===== config.mk =====
export PLATFORM = ihp-sg13g2
export DESIGN_NAME = dvi_tmds_encoder
export DESIGN_NICKNAME = d
export VERILOG_FILES = /design/src/rtl/dvi_tmds_encoder.sv
export SDC_FILE = /design/constraint.sdc
export NUM_CORES = 1
export LEC_CHECK = 0
export ABC_AREA = 1
export BUFFER_PORTS_ARGS = -buffer_cell sg13g2_buf_4
export CORE_ASPECT_RATIO = 0.7
export CORE_MARGIN = 22
export CORE_UTILIZATION = 48
export DETAILED_ROUTE_END_ITERATION = 8
export PLACE_DENSITY = 0.76
export SYNTH_ARGS = -nofsm -noshare
export SYNTH_HDL_FRONTEND = slang
export SYNTH_SLANG_ARGS = --single-unit

===== constraint.sdc =====
create_clock -name clk_i -period 2.35 [get_ports clk_i]
set_input_delay 0.3525 -clock clk_i [delete_from_list [all_inputs] [get_ports clk_i]]
set_output_delay 0.3525 -clock clk_i [all_outputs]
set_load 0.1 [all_outputs]

===== src/rtl/dvi_tmds_encoder.sv =====
// DVI 1.0 TMDS encoder: three channels of 8b/10b transition-minimised,
// DC-balanced coding with control-token insertion during blanking.
// Two register stages, both advancing only when clk_en_i is high.
//
// Ports:
//   clk_i, rst_ni        pixel clock, asynchronous active-low reset
//   clk_en_i             pixel clock enable
//   red_i/green_i/blue_i pixel colour components
//   de_i                 data enable (active video)
//   hsync_i, vsync_i     syncs, carried as control bits c0/c1 on channel 0
//   tmds_ch0_o..ch2_o    10-bit symbols, bit 0 transmitted first
//   de_o                 de_i delayed to line up with the symbols
module dvi_tmds_encoder #(
  parameter bit SWAP_RB = 1'b0
) (
  input  logic       clk_i,
  input  logic       rst_ni,
  input  logic       clk_en_i,
  input  logic [7:0] red_i,
  input  logic [7:0] green_i,
  input  logic [7:0] blue_i,
  input  logic       de_i,
  input  logic       hsync_i,
  input  logic       vsync_i,
  output logic [9:0] tmds_ch0_o,
  output logic [9:0] tmds_ch1_o,
  output logic [9:0] tmds_ch2_o,
  output logic       de_o
);

  localparam logic [9:0] TOKEN_00 = 10'h354;
  localparam logic [9:0] TOKEN_01 = 10'h0AB;
  localparam logic [9:0] TOKEN_10 = 10'h154;
  localparam logic [9:0] TOKEN_11 = 10'h2AB;

  typedef struct packed {
    logic [9:0] sym;
    logic [4:0] cnt;
  } st2_t;

  // 8b -> 9b transition minimisation; q_m[8] = 1 marks the XOR chain.
  function automatic logic [8:0] tm_encode(input logic [7:0] d);
    logic [3:0] n1;
    logic       use_xnor;
    logic [8:0] q;
    n1       = 4'($countones(d));
    use_xnor = (n1 > 4'd4) || ((n1 == 4'd4) && !d[0]);
    q        = '0;
    q[0]     = d[0];
    for (int i = 1; i < 8; i++) begin
      q[i] = use_xnor ? ~(q[i-1] ^ d[i]) : (q[i-1] ^ d[i]);
    end
    q[8] = ~use_xnor;
    return q;
  endfunction

  // DC balancing. bal is N1 - N0 of the 8 data bits; cnt holds the running
  // disparity of the symbols sent since the last blanking period.
  function automatic st2_t tmds_stage2(input logic [8:0]        q_m,
                                       input logic signed [4:0] cnt,
                                       input logic              de,
                                       input logic [9:0]        token);
    st2_t              r;
    logic [7:0]        q;
    logic              q8;
    logic [3:0]        n1;
    logic signed [5:0] bal;
    logic signed [5:0] c;
    logic signed [5:0] nxt;
    q   = q_m[7:0];
    q8  = q_m[8];
    n1  = 4'($countones(q));
    bal = $signed({1'b0, n1, 1'b0}) - 6'sd8;
    c   = {cnt[4], cnt};
    nxt = '0;
    r.sym = token;
    if (!de) begin
      r.sym = token;
      nxt   = '0;
    end else if ((c == 6'sd0) || (bal == 6'sd0)) begin
      r.sym = {~q8, q8, (q8 ? q : ~q)};
      nxt   = q8 ? (c + bal) : (c - bal);
    end else if (((c > 6'sd0) && (bal > 6'sd0)) || ((c < 6'sd0) && (bal < 6'sd0))) begin
      r.sym = {1'b1, q8, ~q};
      nxt   = c - bal + (q8 ? 6'sd2 : 6'sd0);
    end else begin
      r.sym = {1'b0, q8, q};
      nxt   = c + bal - (q8 ? 6'sd0 : 6'sd2);
    end
    r.cnt = nxt[4:0];
    return r;
  endfunction

  logic [7:0]        data_in [3];
  logic [8:0]        q_m_q   [3];
  logic              de_s1_q;
  logic              c0_s1_q;
  logic              c1_s1_q;
  logic [9:0]        sym_q   [3];
  logic signed [4:0] cnt_q   [3];
  logic              de_s2_q;
  logic [9:0]        tok0;
  st2_t              st2_d   [3];

  assign data_in[0] = SWAP_RB ? red_i  : blue_i;
  assign data_in[1] = green_i;
  assign data_in[2] = SWAP_RB ? blue_i : red_i;

  always_comb begin
    tok0 = TOKEN_00;
    case ({c1_s1_q, c0_s1_q})
      2'b00:   tok0 = TOKEN_00;
      2'b01:   tok0 = TOKEN_01;
      2'b10:   tok0 = TOKEN_10;
      default: tok0 = TOKEN_11;
    endcase
  end

  // Only channel 0 carries sync information in its tokens.
  always_comb begin
    for (int ch = 0; ch < 3; ch++) begin
      st2_d[ch] = tmds_stage2(q_m_q[ch], cnt_q[ch], de_s1_q,
                              (ch == 0) ? tok0 : TOKEN_00);
    end
  end

  always_ff @(posedge clk_i or negedge rst_ni) begin
    if (!rst_ni) begin
      for (int ch = 0; ch < 3; ch++) begin
        q_m_q[ch] <= '0;
        sym_q[ch] <= TOKEN_00;
        cnt_q[ch] <= '0;
      end
      de_s1_q <= 1'b0;
      c0_s1_q <= 1'b0;
      c1_s1_q <= 1'b0;
      de_s2_q <= 1'b0;
    end else if (clk_en_i) begin
      for (int ch = 0; ch < 3; ch++) begin
        q_m_q[ch] <= tm_encode(data_in[ch]);
        sym_q[ch] <= st2_d[ch].sym;
        cnt_q[ch] <= st2_d[ch].cnt;
      end
      de_s1_q <= de_i;
      c0_s1_q <= hsync_i;
      c1_s1_q <= vsync_i;
      de_s2_q <= de_s1_q;
    end
  end

  assign tmds_ch0_o = sym_q[0];
  assign tmds_ch1_o = sym_q[1];
  assign tmds_ch2_o = sym_q[2];
  assign de_o       = de_s2_q;

endmodule


**After elaboration in Yosys (flattened, before gate mapping)**

Index checks and enable logic that the tools add are counted.

- Add/sub/neg operators: 57
- Order comparisons: 15
- Equality and inequality tests: 5
- Multiplexer cells: 52
- Bitwise logic cells: 51
- Reduce and logical (&&, ||, !) cells: 28

Operator list:

| kind | count |
|---|---|
| $mux 10 | 9 |
| $mux 5 | 12 |
| $add 1x1->2 | 24 |
| $add 2x2->3 | 12 |
| $logic_not 6->1 | 6 |
| $pmux 10 s3 | 1 |
| $not 1->1 | 27 |
| $add 3x3->4 | 6 |
| $mux 8 | 3 |
| $not 8->8 | 3 |
| $mux 1 | 21 |
| $xor 1x1->1 | 21 |
| $gt 6x1->1 const B | 3 |
| $lt 6x1->1 const B | 3 |
| $sub 5x4->6 const B | 3 |
| $add 5x3->5 | 3 |
| $add 5x5->5 | 3 |
| $gt 5x1->1 const B | 3 |
| $lt 5x1->1 const B | 3 |
| $sub 5x3->5 | 3 |
| $sub 5x5->5 | 3 |
| $eq 4x3->1 const B | 3 |
| $gt 4x3->1 const B | 3 |
| $mux 2 | 6 |
| 6 further kinds | 24 |

- Register bits: 76
- Input bits: 30
- Output and inout bits: 31
- Logic and storage cells: 221

**Depth between registers and ports, before layout**

Gate-level depths: netlist of the first run.

- Depth after elaboration: 25
- Mapped depth: 29
- Mapped depth without buffers: 29

**Worst setup path before layout of the first run**

OpenSTA, ideal clock, no wires.

- Path kind: reg-to-reg
- Start: register q_m_q[1] (netlist name)
- End: register cnt_q[4] (netlist name)
- Library setup time: 117 ps
- Data arrival time: 1,893 ps
- Data required time: 2,233 ps
- Slack: 341 ps
- Cell stages (with the launch flop): 21
- Buffers on the path: 0
- Clock period less this slack: 2,009 ps
- Path through: dfrbpq_1 inv_2 nand2_2 nand3_1 nand3_1 nand3_1 and2_2 xnor2_1 xnor2_1 xnor2_1 nand2_2 nand2_2 nand2b_2 nand2_2 xnor2_1 nor2_2 xor2_1 nand2_2 nand2_2 nand2_2 nand2_2

- Word-level cells in the longest chain between the ends: 10
- Elaborated cells between the ends (all ways): 19
- Those cells by class: add/sub: 8; order compare: 2; mux: 4; reduce/logical: 5

Ends and longest elaborated chain:

| item | RTL line | text |
|---|---|---|
| start: declaration | 95 | `logic [8:0] q_m_q [3];` |
| start signal: indexed assignment | 140 | `q_m_q[ch] <= tm_encode(data_in[ch]);` |
| $add 1x1->2 (implied by the code) (*) | 72 | `n1 = 4'($countones(q));` |
| $add 2x2->3 (implied by the code) (*) | 72 |  |
| $add 3x3->4 (implied by the code) (*) | 72 |  |
| $sub 5x4->6 (*) | 73 | `bal = $signed({1'b0, n1, 1'b0}) - 6'sd8;` |
| branches (longest 4 deep; another with $add 5x5->5) | - |  |
| $mux 5 (*) | 80 | `end else if ((c == 6'sd0) \|\| (bal == 6'sd0)) begin` |
| $mux 5 (*) | 77 | `if (!de) begin` |
| end signal: indexed assignment | 142 | `cnt_q[ch] <= st2_d[ch].cnt;` |
| end: declaration | 100 | `logic signed [4:0] cnt_q [3];` |

Mark *: on every way between the ends.
A chain may end at the register's enable or synchronous reset.

**Worst setup path after layout of the first run**

Same ends and word-level chain as after synthesis.

==> impl_results.md, run 1 <==
* Initial drt markers at 289
* CP max stage delay at 0.21 ns
* Min-delay worst type: in -> reg
* Period utilization at 98.31%
* Initial antenna violation count at 0
* Commonest non-fill, non-tap cell in the layout: inv_1
* Worst path slowest cell: dfrbpq_2
* Unrepaired setup endpoints after global routing: yes
* Clk slew on worst S/H paths at 0.03 ns
* CP Class: reg -> reg
* Die Wd at 218.8 microns
* Netlist cell types at 31
* Drt wl/cell at 21.30 microns
* Startpoint Class: register
* Worst flop-to-flop path startpoint: q_m_q[1]$_DFFE_PN0P_
* First-pass GRT wire length at 32310 microns
* HPWL Detailed at 15840 microns
* Max-fanout violation count at 1
* Tot GR Track Use at 7.433%
* Largest net degree at the start of global routing at 17
* Worst setup EP type: register
* Die area at 0.03639 sq mm
* CP arrival at 2.49 ns
* Req. time, crit path at 2.52 ns
* Post-synthesis register bit count at 73
* Hold path start: de_i
* Placed insts at 912
* Clock root buffer master: buf_8
* Register area at 0.003591 sq mm
* Clock sinks at 73
* P&R area growth vs syn at 25.25%
* Clk Latency, worst-skew pair at 0.29 ns
* Final setup violation count at 0
* R2R depth at 22
* Yosys warnings at 1
* Predominant post-synthesis flop cell: dfrbpq_1
* FF-to-FF End: cnt_q[4]$_DFFE_PN0P_
* Critical-path cell list: nand2_2 > nand2_1 > nand2b_1 > nand3_1 > nand3_1 > and2_2 > xnor2_1 > xnor2_1 > buf_2 > xnor2_1 > buf_1 > nand2_2 > nand2_2 > nand2b_2 > buf_2 > nand3_1 > nor2_2 > xor2_1 > nand2_2 > nand2_2 > nand2_2 > nand2_2
* Routability congestion estimate at 0.4989
* DRT Pass-1 Iters at 5
* Fin crit period at 2.310 ns
* Core Rows at 32
* Total wire length at 21280 microns
* Bufs on Longest Clock Path at 2
* CP most frequent cell: nand2_2
* CTS HTree Levels at 4
* Worst slew pin tran at 0.3992 ns
* Die Y at 166.3 microns
* Area of the core at 0.02108 sq mm
* Tapcell Cnt at 0
* Initial Util at 48.69%
* Maximum operating frequency at 432.8 MHz
* DRC viols at 0
* N_diodes at 0
* Fin. Hold Viols at 0
* Non-Filler Instances at 999
* Max Slew Vio Count at 0
* Slew HR at 84.08%
* IO Count at 61
* Critical Path Fanout Max at 5
* CP delay by family, top: simple AND/OR/NAND/NOR gates
* DRT antenna net count at 0
* Post-Syn Area at 0.01026 sq mm
* Worst Hold End: de_s1_q$_DFFE_PN0P_
* Input/output buffers at 60
* Total gr overflow at 0
* Sequential element share of the synthesized area at 34.85%
* Vias in the first global route at 5543
* CTS tree: done
* Status: complete, but fails checks
* Vias at 5708
* Failing checks: max-fanout violations
* CP bufs+invs at 3
* Cells after Synth at 826
* FILL cells at 1087
* Average instance area after synthesis at 12.42 sq um
* CTS buffer count at 17
* Vias/cell at 5.714
* Maxcap violations at 0
* Most frequent cells in the layout: inv_1 (121), nand2_1 (111), buf_1 (98)
* Syn nets at 856
* Worst clock skew at 0.006040 ns
* Share of cells above drive strength 1 at 21.32%
* Register-to-register setup slack at 0.04 ns
* NumNets Final at 1024
* Worst Hold Path Cells at 3
* Multi-input gate area at 0.006004 sq mm
-- worst register-to-register path, stage by stage (launching register included) --
cell and delay, ns:
dfrbpq_2 0.21, nand2_2 0.08, nand2_1 0.06, nand2b_1 0.09
nand3_1 0.09, nand3_1 0.12, and2_2 0.13, xnor2_1 0.14
xnor2_1 0.17, buf_2 0.13, xnor2_1 0.09, buf_1 0.10
nand2_2 0.04, nand2_2 0.06, nand2b_2 0.06, buf_2 0.08
nand3_1 0.15, nor2_2 0.09, xor2_1 0.13, nand2_2 0.06
nand2_2 0.04, nand2_2 0.04, nand2_2 0.03
-- repair_timing --
item | in CTS | in global routing
endpoints found under the setup margin | 3 | 37
pin swaps | 1 | 58
gates resized for setup | 0 | 77
setup buffers | 2 | 61
endpoints found under the hold margin | 0 | 0
hold buffers | 0 | 0
-- worst max path at each step --
stage,depth (start not counted),endpoint,start
2_1_floorplan,20,cnt_q[4]$_DFFE_PN0P_,q_m_q[1]$_DFFE_PN0P_
3_3_place_gp,17,tmds_ch2_o[0]$_DFFE_PN0P_,q_m_q[1]$_DFFE_PN0P_
3_5_place_dp,18,tmds_ch2_o[1]$_DFFE_PN0P_,q_m_q[1]$_DFFE_PN0P_
4_1_cts,20,tmds_ch2_o[1]$_DFFE_PN0P_,q_m_q[1]$_DFFE_PN0P_
5_1_grt,22,cnt_q[3]$_DFFE_PN0P_,q_m_q[0]$_DFFE_PN0P_
6_report,22,cnt_q[4]$_DFFE_PN0P_,q_m_q[1]$_DFFE_PN0P_
-- state kept, by name (all words and copies together), names as in the netlist --
name	count
cnt_q	12
tmds_ch1_o	10
tmds_ch2_o	10
c1_s1_q	1
q_m_q	27
de_o	1
tmds_ch0_o	10
de_s1_q	1
c0_s1_q	1
-- stage by stage --
stage               instance area (sq um)  setup WS, ns  util, %  hold WS (ns)  setup TNS [ns]
finish                              12850       0.03968    60.98        0.2309               0
global route                        12850       -0.1784    60.98        0.2086          -2.498
detailed placement                  11290     -0.001182    53.55        0.2833       -0.001182
floorplan                           10260        0.3408        -        0.2676               0
global placement                    11290        0.1191    53.55        0.2801               0
CTS                                 12090      0.003289    57.35        0.2109               0
-- layer usage --
| metal | vias up | wire (microns) | GRT usage (%) |
|---|---|---|---|
| Metal5 | - | 24 | 0 |
| Metal4 | 3 | 819 | 0.06059 |
| Metal3 | 155 | 9975 | 13.35 |
| Metal2 | 2545 | 10460 | 16.63 |
| Metal1 | 3005 | - | - |
-- layout make-up --
| class | count | area share, % |
|---|---|---|
| multi-input combinational | 606 | 46.71 |
| sequential | 73 | 27.94 |
| timing repair buffer | 170 | 13.72 |
| clock buffer | 17 | 5.830 |
| inverter | 126 | 5.505 |
| clock inverter | 7 | 0.2964 |
-- cells by family (layout without fill, tap and decap cells) --
| group | Yosys count | count (layout) | synth area share [%] |
|---|---|---|---|
| xor gates and xnor gates | 91 | 91 | 12.87 |
| muxes | 2 | 2 | 0.3536 |
| buffers and inverters | 147 | 320 | 8.787 |
| DFF | 73 | 73 | 34.85 |
| AOI/OAI and AO/OA | 170 | 170 | 15.56 |
| and+or+nand+nor | 343 | 343 | 27.58 |
-- synth_stat cells, types with 3 or more instances --
cell type  instances  share of area (%)
nor2_1            79                5.6
o21ai_1           93                8.2
xnor2_1           74                 10
nand2_1          136                9.6
nor2b_1           12                1.1
nor2_2            13                1.4
nand4_1            3               0.32
and2_1             5               0.44
a21oi_1           65                5.7
a21oi_2            6               0.85
nor3_1             4               0.35
nand2_2           30                3.2
inv_2              8               0.57
inv_1            118                6.3
xor2_1            17                2.4
nand3_1           42                3.7
nand2b_1          12                1.1
dfrbpq_1          73                 35
buf_1             16                1.1
nand3b_1           3               0.37
Power of run 1 is not shown: default switching activity piles up to over one toggle a cycle in this logic, so the estimate is an artifact.
==> run 2, diff against run 1 <==
CORE_ASPECT_RATIO = 1.25   (was 0.7)
PLACE_DENSITY = 0.79   (was 0.76)
RECOVER_POWER = 25   (was unset)
clock period = 2.07 ns   (was 2.35 ns; I/O delays follow)
==> impl_results.md, run 2 (synthesis results as in run 1) <==
* Status: complete, but fails checks
* Failing checks: max-fanout violations, negative setup slack
* Worst Hold Path Cells at 3 (unchanged)
* Drt wl/cell at 21.17 microns (-0.61%)
* Layout Utilization at 63.03% (+2.0 points)
* Share of cells above drive strength 1 at 23.41% (+2.1 points)
* DRT antenna net count at 0 (unchanged)
* Register area at 0.003587 sq mm (-0.10%)
* CP max stage delay at 0.19 ns (-0.02 ns)
* FILL cells at 1070 (-1.6%)
* First-pass GRT wire length at 33220 microns (+2.8%)
* CP arrival at 2.45 ns (-0.04 ns)
* FF-to-FF End: tmds_ch1_o[4]$_DFFE_PN1P_
* Most frequent cells in the layout: buf_1 (146), inv_1 (116), nand2_1 (99)
* Metal4 capacity usage during global routing at 0.2176% (+0.16 points)
* Register-to-register setup slack at -0.22 ns (-0.26 ns)
* Vias/cell at 5.779 (+1.1%)
* Core Rows at 43 (+34%)
* Vias at 6074 (+6.4%)
* Largest registers: q_m_q: 27 flops, cnt_q: 12 flops
* CP most frequent cell: xnor2_1
* CP Class: reg -> reg
* Cts hold-fix bufs at 0 (unchanged)
* Clk slew on worst S/H paths at 0.03 ns (about the same)
* Worst setup EP type: register
* CTS HTree Levels at 4 (unchanged)
* Bufs on Longest Clock Path at 2 (unchanged)
* Total wire length at 22250 microns (+4.6%)
* CTS buffer count at 17 (unchanged)
* Largest register by flop count: q_m_q
* DRT Pass-1 Iters at 5 (unchanged)
* Commonest non-fill, non-tap cell in the layout: buf_1
* Largest net degree at the start of global routing at 17 (unchanged)
* Layer with the highest usage: Metal2
* Maxcap violations at 0 (unchanged)
* Grt Metal2 use at 21.78% (+5.2 points)
* Metal3 usage at 10.83% (-2.5 points)
* R2R depth at 21 (-4.5%)
* CP bufs+invs at 5 (+2)
* P&R area growth vs syn at 30.34%
* Clk Latency, worst-skew pair at 0.30 ns (about the same)
* Clock root buffer master: buf_8
* Worst flop-to-flop path startpoint: q_m_q[9]$_DFFE_PN0P_
* Routability congestion estimate at 0.5201 (+4.2%)
* NumNets Final at 1076 (+5.1%)
* Placed insts at 943 (+3.4%)
* Die Wd at 174.8 microns (-20%)
* Dpl ws at -0.09555 ns (-0.09436 ns)
* Worst Hold End: c0_s1_q$_DFFE_PN0P_
* Req. time, crit path at 2.23 ns (-0.29 ns)
* Non-Filler Instances at 1051 (+5.2%)
* WL Metal4 at 1486 microns (+81%)
* Max Slew Vio Count at 0 (unchanged)
* Area of the core at 0.02122 sq mm (+0.69%)
* Worst slew pin tran at 0.3471 ns (-0.05209 ns)
* Input/output buffers at 60 (unchanged)
* DRC viols at 0 (unchanged)
* Unrepaired setup endpoints after global routing: yes
* Clock sinks at 73 (unchanged)
* Critical Path Fanout Max at 6 (+1)
* Max reg flops at 27 (unchanged)
* Maximum operating frequency at 436.0 MHz (+0.72%)
* Metal2 Wirelength at 12320 microns (+18%)
* Hold path start: hsync_i
* Die area at 0.03626 sq mm (-0.35%)
* Slew HR at 86.16% (+2.1 points)
* Metal3 WL post-DR at 8429 microns (-15%)
* IO Count at 61 (unchanged)
* Vias in the first global route at 5521 (-0.40%)
* Final setup violation count at 38 (+38)
* Period utilization at 110.8% (+13 points)
* CTS tree: done
* Total gr overflow at 0 (unchanged)
* HPWL Detailed at 15300 microns (-3.4%)
* Die Y at 207.5 microns (+25%)
* Fin crit period at 2.294 ns (-0.01650 ns)
* PnR worst setup slack at -0.2238 ns (-0.2635 ns)
* CP delay by family, top: simple AND/OR/NAND/NOR gates
* Min-delay worst type: in -> reg
* N_diodes at 0 (unchanged)
* Worst clock skew at 0.006880 ns (+0.0008399 ns)
* Initial drt markers at 418 (+45%)
* Tot GR Track Use at 7.834% (+0.40 points)
* Critical-path cell list: xnor2_1 > xnor2_1 > buf_2 > xnor2_1 > nand2_2 > nand3_1 > inv_1 > a21oi_2 > xnor2_1 > nand3_1 > nand2_2 > inv_2 > and3_1 > nor2b_2 > nor2_2 > inv_2 > nand2_2 > buf_8 > a21oi_2 > o21ai_1 > o21ai_1
* Tapcell Cnt at 0 (unchanged)
* Multi-input gate area at 0.006120 sq mm (+1.9%)
* Startpoint Class: register
* Worst path slowest cell: dfrbpq_2
* Fin. Hold Viols at 0 (unchanged)
* Initial Util at 48.36% (-0.33 points)
* Initial antenna violation count at 0 (unchanged)
* Max-fanout violation count at 1 (unchanged)
==> run 2: repair_timing <==
| action | in CTS | in global routing |
|---|---|---|
| setup endpoints to repair | 31 | 39 |
| setup buffers | 42 | 45 |
| pin swaps | 46 | 52 |
| gates resized for setup | 49 | 59 |
==> run 2: metrics by stage <==
| stage | instance area, sq um | hold WS (ns) | TNS (ns) |
|---|---|---|---|
| 5_1_grt | 13380 | 0.1837 | -11.88 |
| 2_1_floorplan | 10260 | 0.2676 | 0 |
| 3_5_place_dp | 11540 | 0.2831 | -1.419 |
| 4_1_cts | 12840 | 0.1744 | -0.9909 |
| 6_report | 13380 | 0.1913 | -4.523 |
| 3_3_place_gp | 11540 | 0.2802 | 0 |
==> run 2: worst reg2reg max path, stage by stage (launching register included) <==
cell and delay (ns):
dfrbpq_2 0.19, xnor2_1 0.16, xnor2_1 0.13, buf_2 0.11, xnor2_1 0.12, nand2_2 0.09, nand3_1 0.08, inv_1 0.05
a21oi_2 0.08, xnor2_1 0.16, nand3_1 0.13, nand2_2 0.09, inv_2 0.04, and3_1 0.08, nor2b_2 0.10, nor2_2 0.06
inv_2 0.05, nand2_2 0.13, buf_8 0.13, a21oi_2 0.06, o21ai_1 0.08, o21ai_1 0.06
==> run 2: per-layer routing <==
layer	up-vias	share of wire (%)
Metal3	268	38
Metal4	2	6.7
Metal1	3111	-
Metal2	2693	55
Metal5	-	0.022
==> run 2: final cells by class <==
cell class	count	area share [%]
multi-input combinational	606	45.75
sequential	73	26.82
timing repair buffer	222	16.13
clock buffer	17	5.602
inverter	126	5.412
clock inverter	7	0.2849
==> run 2: how the worst max path moves through the flow <==
stage	from	cells after the start	to	slack, ns
5_1_grt	q_m_q[9]$_DFFE_PN0P_	21	tmds_ch1_o[7]$_DFFE_PN0P_	-0.40
2_1_floorplan	q_m_q[1]$_DFFE_PN0P_	20	cnt_q[4]$_DFFE_PN0P_	0.06
4_1_cts	q_m_q[10]$_DFFE_PN0P_	19	cnt_q[9]$_DFFE_PN0P_	-0.09
3_3_place_gp	q_m_q[18]$_DFFE_PN0P_	22	cnt_q[13]$_DFFE_PN0P_	0.005
6_report	q_m_q[9]$_DFFE_PN0P_	21	tmds_ch1_o[4]$_DFFE_PN1P_	-0.22
3_5_place_dp	q_m_q[18]$_DFFE_PN0P_	20	cnt_q[13]$_DFFE_PN0P_	-0.1
Power of run 2 is left out for the same reason.
